==> config.mk <==
export PLATFORM = asap7
export DESIGN_NAME = bpsk_frame_gen
export DESIGN_NICKNAME = d
export VERILOG_FILES = /design/src/rtl/bpsk_frame_pkg.sv /design/src/rtl/pn9_lfsr.sv /design/src/rtl/bpsk_frame_gen.sv
export SDC_FILE = /design/constraint.sdc
export NUM_CORES = 1
export LEC_CHECK = 0
export ABC_AREA = 1
export BUFFER_PORTS_ARGS = -buffer_cell BUFx2_ASAP7_75t_R
export CAP_MARGIN = 20
export CORE_ASPECT_RATIO = 1.2
export CORE_UTILIZATION = 50
export CORNER = WC
export CTS_CLUSTER_SIZE = 20
export DETAILED_ROUTE_END_ITERATION = 12
export GPL_ROUTABILITY_DRIVEN = 0
export MAX_ROUTING_LAYER = M5
export PLACE_DENSITY = 0.66
export SLEW_MARGIN = 20
export SYNTH_ARGS = -nofsm -noshare
export SYNTH_HDL_FRONTEND = slang
export SYNTH_HIERARCHICAL = 1
export SYNTH_MINIMUM_KEEP_SIZE = 0
export SYNTH_SLANG_ARGS = --single-unit
==> constraint.sdc <==
# times in ps, capacitances in fF
create_clock -name clk -period 500 [get_ports clk]
set_input_delay 150 -clock clk [delete_from_list [all_inputs] [get_ports clk]]
set_output_delay 150 -clock clk [all_outputs]
set_load 5 [all_outputs]
==> src/rtl/bpsk_frame_pkg.sv <==
// Shared types and constants for the BPSK frame source: FSM states,
// default sync pattern and the PN9 generator definition.
package bpsk_frame_pkg;

    typedef enum logic [2:0] {
        IDLE = 3'd0,
        PRE  = 3'd1,
        SYNC = 3'd2,
        PAY  = 3'd3,
        GAP  = 3'd4
    } state_t;

    localparam logic [15:0] SYNC_DEFAULT = 16'hEB90;
    localparam logic [8:0]  PN9_SEED     = 9'h1FF;
    localparam int          PN9_TAP_HI   = 8;
    localparam int          PN9_TAP_LO   = 4;

    // x^9 + x^5 + 1 feedback bit for a left-shifting Fibonacci register
    function automatic logic pn9_feedback(input logic [8:0] s);
        return s[PN9_TAP_HI] ^ s[PN9_TAP_LO];
    endfunction

endpackage

==> src/rtl/pn9_lfsr.sv <==
// PN9 payload generator; bit_out is the register MSB, so the current
// payload bit is available before the advance that consumes it.
module pn9_lfsr
    import bpsk_frame_pkg::*;
(
    input  logic clk,
    input  logic rst,
    input  logic seed_load,
    input  logic advance,
    output logic bit_out
);

    logic [8:0] lfsr_r;

    // LFSR state: reseed at frame start, shift once per payload bit
    always_ff @(posedge clk) begin
        if (rst) begin
            lfsr_r <= PN9_SEED;
        end else if (seed_load) begin
            lfsr_r <= PN9_SEED;
        end else if (advance) begin
            lfsr_r <= {lfsr_r[7:0], pn9_feedback(lfsr_r)};
        end else begin
            lfsr_r <= lfsr_r;
        end
    end

    assign bit_out = lfsr_r[PN9_TAP_HI];

endmodule

==> src/rtl/bpsk_frame_gen.sv <==
// Frame source for the BPSK modulator: preamble, sync word, PN9 or external
// payload and a zero gap, each bit held DIV clocks, all outputs registered.
module bpsk_frame_gen
    import bpsk_frame_pkg::*;
#(
    parameter int          DIV       = 1200,
    parameter int          PRE_LEN   = 32,
    parameter logic [15:0] SYNC_WORD = SYNC_DEFAULT,
    parameter int          PAY_LEN   = 256,
    parameter int          GAP_LEN   = 16
) (
    input  logic       clk,
    input  logic       rst,
    input  logic       en,
    input  logic       src_sel,
    input  logic [7:0] in_data,
    input  logic       in_valid,
    output logic       in_ready,
    output logic       base_data,
    output logic       bit_strobe,
    output logic       frame_start,
    output logic       busy,
    output logic       underrun
);

    localparam int DW      = $clog2(DIV);
    localparam int MAX_A   = (PRE_LEN > PAY_LEN) ? PRE_LEN : PAY_LEN;
    localparam int MAX_B   = (GAP_LEN > 16) ? GAP_LEN : 16;
    localparam int MAX_LEN = (MAX_A > MAX_B) ? MAX_A : MAX_B;
    localparam int IDX_W   = $clog2(MAX_LEN);

    localparam logic [DW-1:0]    DIV_LAST  = DW'(DIV - 1);
    localparam logic [IDX_W-1:0] PRE_LAST  = IDX_W'(PRE_LEN - 1);
    localparam logic [IDX_W-1:0] SYNC_LAST = IDX_W'(15);
    localparam logic [IDX_W-1:0] PAY_LAST  = IDX_W'(PAY_LEN - 1);
    localparam logic [IDX_W-1:0] GAP_LAST  = IDX_W'(GAP_LEN - 1);

    state_t            state_r, state_nxt_s;
    logic [DW-1:0]     div_cnt_r, div_nxt_s;
    logic [IDX_W-1:0]  bit_idx_r, idx_nxt_s, idx_inc_s;
    logic [7:0]        shift_r, shift_nxt_s;
    logic [7:0]        buf_r, buf_nxt_s;
    logic              buf_full_r, buf_full_nxt_s;
    logic              src_sel_r, src_nxt_s;
    logic              underrun_r, underrun_nxt_s;
    logic              base_data_r, base_nxt_s;
    logic              bit_strobe_r, strobe_nxt_s;
    logic              frame_start_r, fstart_nxt_s;
    logic              busy_r, in_ready_r;
    logic              boundary_s, start_s, pay_bit_s, byte_start_s;
    logic              seed_load_s, advance_s, pn_bit_s;
    logic [3:0]        sync_sel_s;

    assign boundary_s = (state_r != IDLE) && (div_cnt_r == DIV_LAST);
    assign idx_inc_s  = bit_idx_r + IDX_W'(1);
    assign sync_sel_s = 4'd14 - bit_idx_r[3:0];

    pn9_lfsr u_pn9 (
        .clk       (clk),
        .rst       (rst),
        .seed_load (seed_load_s),
        .advance   (advance_s),
        .bit_out   (pn_bit_s)
    );

    // Next-state, next-bit and byte-buffer logic
    always_comb begin
        state_nxt_s    = state_r;
        idx_nxt_s      = bit_idx_r;
        base_nxt_s     = base_data_r;
        strobe_nxt_s   = 1'b0;
        fstart_nxt_s   = 1'b0;
        shift_nxt_s    = shift_r;
        buf_nxt_s      = buf_r;
        buf_full_nxt_s = buf_full_r;
        src_nxt_s      = src_sel_r;
        underrun_nxt_s = underrun_r;
        seed_load_s    = 1'b0;
        advance_s      = 1'b0;
        start_s        = 1'b0;
        pay_bit_s      = 1'b0;
        byte_start_s   = 1'b0;

        if (state_r == IDLE || boundary_s) begin
            div_nxt_s = '0;
        end else begin
            div_nxt_s = div_cnt_r + DW'(1);
        end

        if (in_valid && in_ready_r) begin
            buf_nxt_s      = in_data;
            buf_full_nxt_s = 1'b1;
        end else begin
            buf_full_nxt_s = buf_full_r;
        end

        case (state_r)
            IDLE: begin
                base_nxt_s = 1'b0;
                start_s    = en;
            end
            PRE: begin
                if (boundary_s) begin
                    strobe_nxt_s = 1'b1;
                    if (bit_idx_r == PRE_LAST) begin
                        state_nxt_s = SYNC;
                        idx_nxt_s   = '0;
                        base_nxt_s  = SYNC_WORD[15];
                    end else begin
                        idx_nxt_s  = idx_inc_s;
                        // next bit ~(i+1)[0] equals i[0]
                        base_nxt_s = bit_idx_r[0];
                    end
                end else begin
                    idx_nxt_s = bit_idx_r;
                end
            end
            SYNC: begin
                if (boundary_s) begin
                    strobe_nxt_s = 1'b1;
                    if (bit_idx_r == SYNC_LAST) begin
                        state_nxt_s  = PAY;
                        idx_nxt_s    = '0;
                        pay_bit_s    = 1'b1;
                        byte_start_s = 1'b1;
                    end else begin
                        idx_nxt_s  = idx_inc_s;
                        base_nxt_s = SYNC_WORD[sync_sel_s];
                    end
                end else begin
                    idx_nxt_s = bit_idx_r;
                end
            end
            PAY: begin
                if (boundary_s) begin
                    strobe_nxt_s = 1'b1;
                    if (bit_idx_r == PAY_LAST) begin
                        state_nxt_s = GAP;
                        idx_nxt_s   = '0;
                        base_nxt_s  = 1'b0;
                    end else begin
                        idx_nxt_s    = idx_inc_s;
                        pay_bit_s    = 1'b1;
                        byte_start_s = (idx_inc_s[2:0] == 3'd0);
                    end
                end else begin
                    idx_nxt_s = bit_idx_r;
                end
            end
            GAP: begin
                if (boundary_s) begin
                    if (bit_idx_r == GAP_LAST) begin
                        start_s     = en;
                        state_nxt_s = IDLE;
                        idx_nxt_s   = '0;
                        base_nxt_s  = 1'b0;
                    end else begin
                        strobe_nxt_s = 1'b1;
                        idx_nxt_s    = idx_inc_s;
                        base_nxt_s   = 1'b0;
                    end
                end else begin
                    idx_nxt_s = bit_idx_r;
                end
            end
            default: begin
                state_nxt_s = IDLE;
                idx_nxt_s   = '0;
                base_nxt_s  = 1'b0;
            end
        endcase

        if (start_s) begin
            state_nxt_s  = PRE;
            idx_nxt_s    = '0;
            base_nxt_s   = 1'b1;
            strobe_nxt_s = 1'b1;
            fstart_nxt_s = 1'b1;
            seed_load_s  = 1'b1;
            src_nxt_s    = src_sel;
        end else begin
            src_nxt_s = src_sel_r;
        end

        // Payload bit: PN9 output, or the byte shifter with buffer reload
        if (pay_bit_s) begin
            if (!src_sel_r) begin
                base_nxt_s = pn_bit_s;
                advance_s  = 1'b1;
            end else if (byte_start_s) begin
                if (buf_full_r) begin
                    base_nxt_s     = buf_r[7];
                    shift_nxt_s    = {buf_r[6:0], 1'b0};
                    buf_full_nxt_s = 1'b0;
                end else begin
                    base_nxt_s     = 1'b0;
                    shift_nxt_s    = 8'h00;
                    underrun_nxt_s = 1'b1;
                end
            end else begin
                base_nxt_s  = shift_r[7];
                shift_nxt_s = {shift_r[6:0], 1'b0};
            end
        end else begin
            advance_s = 1'b0;
        end
    end

    // State and output registers
    always_ff @(posedge clk) begin
        if (rst) begin
            state_r       <= IDLE;
            div_cnt_r     <= '0;
            bit_idx_r     <= '0;
            shift_r       <= 8'h00;
            buf_r         <= 8'h00;
            buf_full_r    <= 1'b0;
            src_sel_r     <= 1'b0;
            underrun_r    <= 1'b0;
            base_data_r   <= 1'b0;
            bit_strobe_r  <= 1'b0;
            frame_start_r <= 1'b0;
            busy_r        <= 1'b0;
            in_ready_r    <= 1'b1;
        end else begin
            state_r       <= state_nxt_s;
            div_cnt_r     <= div_nxt_s;
            bit_idx_r     <= idx_nxt_s;
            shift_r       <= shift_nxt_s;
            buf_r         <= buf_nxt_s;
            buf_full_r    <= buf_full_nxt_s;
            src_sel_r     <= src_nxt_s;
            underrun_r    <= underrun_nxt_s;
            base_data_r   <= base_nxt_s;
            bit_strobe_r  <= strobe_nxt_s;
            frame_start_r <= fstart_nxt_s;
            busy_r        <= (state_nxt_s != IDLE);
            in_ready_r    <= ~buf_full_nxt_s;
        end
    end

    assign in_ready    = in_ready_r;
    assign base_data   = base_data_r;
    assign bit_strobe  = bit_strobe_r;
    assign frame_start = frame_start_r;
    assign busy        = busy_r;
    assign underrun    = underrun_r;

endmodule

# Yosys cells after proc, flatten, opt, wreduce, memory -nomap -nowiden
# Memory sizes are Yosys's and may differ from the RTL's.
# Cells that the tools add are included.
dict set report totals {
  latchBits 0
  romBits 16
  input_bits 13
  reg_bits 55
  wordCells 113
  ramBits 0
  mem_count 1
}
# name depth word_bits rd rd_clocked_by_memory_dff write_ports line
set memory_table {}
lappend memory_table {{(name not given)} 16 1 1 0 0 bpsk_frame_gen.sv:128} ;# base_nxt_s = SYNC_WORD[sync_sel_s];
dict set report classes {
  n_div 0
  mux 57
  n_addsub 3
  mul 0
  order_cmp 1
  eq_ne 17
  reduce_logical 16
  bitwise 4
  n_shift 0
}
# cell n
set op_table {}
lappend op_table {{8-bit 2-to-1 mux} 8}
lappend op_table {{1-bit 2-to-1 mux} 33}
lappend op_table {{8-bit case mux with 4 select lines} 1}
lappend op_table {{3-bit 2-to-1 mux} 9}
lappend op_table {{4-bit != test, second input constant} 6}
lappend op_table {{3-bit case mux with 5 select lines} 1}
lappend op_table {{11-bit by 1-bit adder with 11-bit output, second input constant} 1}
lappend op_table {{11-bit equality test, second input constant} 1}
lappend op_table {{8-bit by 1-bit adder with 8-bit output, second input constant} 1}
lappend op_table {{8-bit by 4-bit equality test with 1-bit output, second input constant} 1}
lappend op_table {{8-bit by 5-bit equality test with 1-bit output, second input constant} 1}
lappend op_table {{8-bit equality test, second input constant} 1}
lappend op_table {{1-bit case mux with 2 select lines} 4}
lappend op_table {{4-bit AND reduction} 2}
lappend op_table {{2-bit OR reduction} 4}
lappend op_table {{3-bit by 2-bit equality test with 1-bit output, second input constant} 2}
lappend op_table {{3-bit zero test} 2}
lappend op_table {{6-bit AND reduction} 1}
lappend op_table {{3-bit nonzero test} 2}
lappend op_table {{4-bit by 5-bit less-than comparator with 1-bit output, second input constant} 1}
lappend op_table {{2-bit != test, second input constant} 2}
lappend op_table {{1-bit case mux with 4 select lines} 1}
lappend op_table {{4-bit subtractor, first input constant} 1}
lappend op_table {{3-bit by 1-bit equality test with 1-bit output, second input constant} 1}
lappend op_table {{other kinds (8)} 11}

# Longest topological paths before layout
dict set report logic_depth {
  word_depth 9
  depth_mapped 12
  mapped_depth_nobuf 12
}

# Hierarchy
# The synthesis kept the hierarchy.
# mod area_each_um2 cells_each instances
set modules_own_cells {}
lappend modules_own_cells {bpsk_frame_gen 39.045 313 1}
lappend modules_own_cells {pn9_lfsr 7.100 51 1}

# Least setup slack after synthesis
# OpenSTA, ideal clock, no wires.
dict set report synth_timing {
  kind {register -> register}
  from {register div_cnt_r[8]}
  to {register u_pn9.lfsr_r[1]}
  setup_slack_ps 57.7
  arrival_time_ps 412.3
  required_ps 470.1
  setup_time_ps 29.9
  path_stages_with_launch 12
  n_path_buf 1
  path_cell_list {DFFHQNx1 -> AND2x4 -> NAND2x2 -> NOR2x2 -> NAND3x2 -> NOR2x2 -> OAI21x1 -> INVx1 -> BUFx12f -> INVx11 -> NAND2x1 -> NAND3x2}
}
dict set report synth_via {
  word_cells_on_any_way 10
}
# item line
set synth_lines {}
lappend synth_lines {{from (decl)} bpsk_frame_gen.sv:39} ;# logic [DW-1:0] div_cnt_r, div_nxt_s;
lappend synth_lines {{from (signal assigned)} bpsk_frame_gen.sv:227} ;# div_cnt_r <= div_nxt_s;
lappend synth_lines {{11-bit equality test (*)} bpsk_frame_gen.sv:54} ;# assign boundary_s = (state_r != IDLE) && (div_cnt_r == DIV_LAST);
lappend synth_lines {{1-bit logical AND (*)} bpsk_frame_gen.sv:54}
lappend synth_lines {{1-bit 2-to-1 mux, on equally long branches} {bpsk_frame_gen.sv:135, bpsk_frame_gen.sv:119}}
lappend synth_lines {{1-bit case mux with 2 select lines (*)} bpsk_frame_gen.sv:97} ;# case (state_r)
lappend synth_lines {{1-bit 2-to-1 mux (*)} bpsk_frame_gen.sv:186} ;# if (pay_bit_s) begin
lappend synth_lines {{net advance_s} bpsk_frame_gen.sv:51} ;# logic seed_load_s, advance_s, pn_bit_s;
lappend synth_lines {{to (signal assigned)} pn9_lfsr.sv:22} ;# lfsr_r <= {lfsr_r[7:0], pn9_feedback(lfsr_r)};
lappend synth_lines {{to (signal assigned)} pn9_lfsr.sv:24} ;# lfsr_r <= lfsr_r;
lappend synth_lines {{to (decl)} pn9_lfsr.sv:13} ;# logic [8:0] lfsr_r;
# Mark *: on every way through the listed nets, which the timed path passes. The rest lies on a longest branch.
# A chain may end at the register's enable or synchronous reset.

# Worst setup path after layout
dict set report layout_timing {
  from {register bit_idx_r[1]}
  to {register in_ready_r (netlist: in_ready)}
}
dict set report layout_via {
  elab_chain_cells 9
  word_cells_on_any_way 16
}
# item line
set layout_lines {}
lappend layout_lines {{from (decl)} bpsk_frame_gen.sv:40} ;# logic [IDX_W-1:0] bit_idx_r, idx_nxt_s, idx_inc_s;
lappend layout_lines {{from (signal assigned)} bpsk_frame_gen.sv:228} ;# bit_idx_r <= idx_nxt_s;
lappend layout_lines {{8-bit by 1-bit adder with 8-bit output} bpsk_frame_gen.sv:55} ;# assign idx_inc_s = bit_idx_r + IDX_W'(1);
lappend layout_lines {{3-bit zero test} bpsk_frame_gen.sv:144} ;# byte_start_s = (idx_inc_s[2:0] == 3'd0);
lappend layout_lines {{1-bit 2-to-1 mux} bpsk_frame_gen.sv:137} ;# if (bit_idx_r == PAY_LAST) begin
lappend layout_lines {{1-bit 2-to-1 mux} bpsk_frame_gen.sv:135} ;# if (boundary_s) begin
lappend layout_lines {{1-bit case mux with 2 select lines} bpsk_frame_gen.sv:97}
lappend layout_lines {{1-bit 2-to-1 mux} bpsk_frame_gen.sv:190} ;# end else if (byte_start_s) begin
lappend layout_lines {{1-bit 2-to-1 mux} bpsk_frame_gen.sv:187} ;# if (!src_sel_r) begin
lappend layout_lines {{1-bit 2-to-1 mux (*)} bpsk_frame_gen.sv:186}
lappend layout_lines {{1-bit NOT (*)} bpsk_frame_gen.sv:238} ;# in_ready_r <= ~buf_full_nxt_s;
lappend layout_lines {{to (signal assigned)} bpsk_frame_gen.sv:238}
lappend layout_lines {{to (decl)} bpsk_frame_gen.sv:49} ;# logic busy_r, in_ready_r;
# Every way passes the cells marked *; elsewhere a longest branch is shown, timed or not.

==> results_dict.tcl <==
set metrics [dict create \
    numPlacedInstances 460 \
    die_width_um 10.8 \
    clock_latency_ps 91 \
    wl_m2_um 274 \
    async_flop_share_pct 0 \
    post_cts.repair.setup_buffers 0 \
    clk_pin_slew_ps 78 \
    grt_pass1_wl_mm 1.16 \
    ant_nets 0 \
    wl_um 662 \
    dpl.hpwl_um 518 \
    clk_root_buffer_cell "BUFx2" \
    leakage_nw 605 \
    timing.slew.headroom_pct 60.0 \
    worst_r2r_path_depth 11 \
    drc_errors 0 \
    cpMostUsedCell "NOR2x2" \
    grt_max_degree 17 \
    min_period_over_period_pct 95.3 \
    synth_top_area_share_pct 34.1 \
    track_usage_pct 8.67 \
    min_path_cells 2 \
    portBuffers 18 \
    crit_family "simple AND/OR/NAND/NOR gates" \
    syn-mean-instance-area_um2 0.127 \
    ys_seq_area_share_pct 34.1 \
    syn_nets 377 \
    finalSetupTns_ps 0 \
    whs_ps 79.9 \
    holdPathEnd "buf_r[0]" \
    ys_ff_latch 54 \
    rows 38 \
    core_area_um2 89.2 \
    drv_slew 0 \
    cp_slowest_stage_delay_ps 120 \
    grt_pass1_vias 2707 \
    final_nets 404 \
    wl_m3_um 338 \
    cp_cell_sequence "NOR2x2, AND2x4, NAND2x2, OAI21x1, NOR2x2, INVx3, AOI21x1, BUFx3, NAND2x1, OA21x2, INVx2" \
    rsz0062_at_grt "no" \
    initialDrtViolationCount 66 \
    clock_path_buffers 2 \
    r2r_setup_slack_ps 23 \
    yosysTopAreaCell "DFFHQNx1" \
    cts_inserted_buffers 5 \
    rr_endpoint "in_ready" \
    first_pass_iters 3 \
    diodes 0 \
    fin_crit_ps 477 \
    area_delta_synth_final_pct 9.04 \
    ios 19 \
    path_class "register to register" \
    routedWlPerCell_um 1.41 \
    holdCritStartpoint "in_data[0]" \
    ctsResizeCount 0 \
    critPathRequiredTime_ps 573 \
    yosys-top-cells-area "DFFHQNx1 (34%), NAND2x1 (7.8%), NAND3x1 (7.6%)" \
    die_h_um 12.5 \
    mappedNetlistArea_um2 46.1 \
    worstSetupEndpointType "register" \
    powerDensity_nw_per_um2 3630 \
    worst_pin_slew_ps 128 \
    crit-reg2reg-launch "bit_idx_r[1]" \
    start_util_pct 51.7 \
    setup_viol 0 \
    cp_max_fo 16 \
    vias_per_cell 5.93 \
    cp-start-kind "register" \
    hold_class "input port to register" \
    slowest_stage "DFFHQNx1" \
    worstPathArrival_ps 550 \
    die-area_um2 135 \
    ys.flop_type "DFFHQNx1" \
    drive_above_1_share_pct 28.8 \
    final_cells 468 \
    synth_cells 364 \
    max_freq_mhz 2100 \
    ir_worst_vdd_mv 1.63 \
    grt_remaining_overflow 0 \
    htreeDepth 2 \
    m4WireLength_um 29 \
    hold_buffers 0 \
    synth_cell_type_count 31 \
    critPathBufInv 3 \
    yosysMostFrequentCell "INVx1" \
    cts.sinks 54 \
    hold_viol 0 \
    status "finished, final reports clean" \
    vias 2775 \
    finalClockSkew_ps 11.1 \
    ys_warn_count 33 \
    netlist_top_cells_count "INVx1 (59), DFFHQNx1 (54), NAND2x1 (41), OA21x2 (28), AND3x1 (23)" \
    maxCapViolations 0 \
    cts_tree "built" \
]
how the worst max path moves through the flow:
stage	start	to	slack, ps	depth (start not counted)
finish	bit_idx_r[1]	in_ready	23	11
global route	bit_idx_r[1]	in_ready	2	11
CTS	bit_idx_r[1]	in_ready	18	11
detailed placement	bit_idx_r[1]	in_ready	33	11
global placement	div_cnt_r[4]	bit_idx_r[4]	38	9
floorplan	div_cnt_r[8]	u_pn9/lfsr_r[1]	58	11
routing by layer:
layer / vias up / share of wire (%) / track usage [%]
M5: 0 / 2.9 / 2.12
M7: - / 0 / -
M2: 1480 / 41 / 14.4
M3: 68 / 51 / 13.9
M6: 0 / 0 / -
M4: 20 / 4.4 / 1.90
M1: 1207 / - / -
kinds of logic (layout without fill, tap and decap cells):
| group | count (synthesis) | count (layout) | synth area share (%) |
|---|---|---|---|
| xor gates and xnor gates | 6 | 6 | 2.09 |
| AOI/OAI and AO/OA | 81 | 81 | 18.6 |
| DFF | 54 | 54 | 34.1 |
| buffers and inverters | 78 | 106 | 9.89 |
| and+or+nand+nor | 145 | 145 | 35.3 |
registers in the layout, indices dropped and copies added (netlist names):
name	flops
div_cnt_r	11
shift_r	7
u_pn9/lfsr_r	9
underrun	1
base_data	1
busy	1
frame_start	1
bit_idx_r	8
buf_r	8
bit_strobe	1
state_r	3
buf_full_r	1
in_ready	1
src_sel_r	1
power breakdown:
part / internal, W / switching, W
clock: 0.0000261 / 0.0000321
sequential: 0.000103 / 0.00000121
combinational: 0.00000766 / 0.0000120
total: 0.000137 / 0.0000453
layout by cell type, fill, tap and decap left out, drive strengths merged, types with 5 or more instances in the layout:
master	n
INV	71
DFFHQN	54
NAND2	50
BUF	35
OA21	28
NAND3	26
AND3	24
NOR2	23
AOI21	20
AO21	18
OAI21	14
AND2	12
OR3	6
XOR2	5
stage by stage:
stage          utilization [%]  total power [W]  worst slack (ps)  area [um2]
6_report                  56.4         0.000183              23.5        50.3
5_1_grt                   56.4         0.000189              1.57        50.3
4_1_cts                   56.4         0.000184              17.8        50.3
3_5_place_dp              55.3         0.000129              33.2        49.4
3_3_place_gp              55.3         0.000129              37.6        49.4
2_1_floorplan                -         0.000125              57.7        46.1
final cells by class:
| class | count | area (um2) |
|---|---|---|
| Clock buffer | 7 | 0.875 |
| Clock inverter | 1 | 0.0729 |
| Fill cell | 493 | 38.9 |
| Inverter | 70 | 3.44 |
| Multi-Input combinational cell | 232 | 25.8 |
| Sequential cell | 54 | 15.7 |
| Tap cell | 76 | 2.22 |
| Timing Repair Buffer | 28 | 2.13 |
Power figures use the tool's default switching activity.
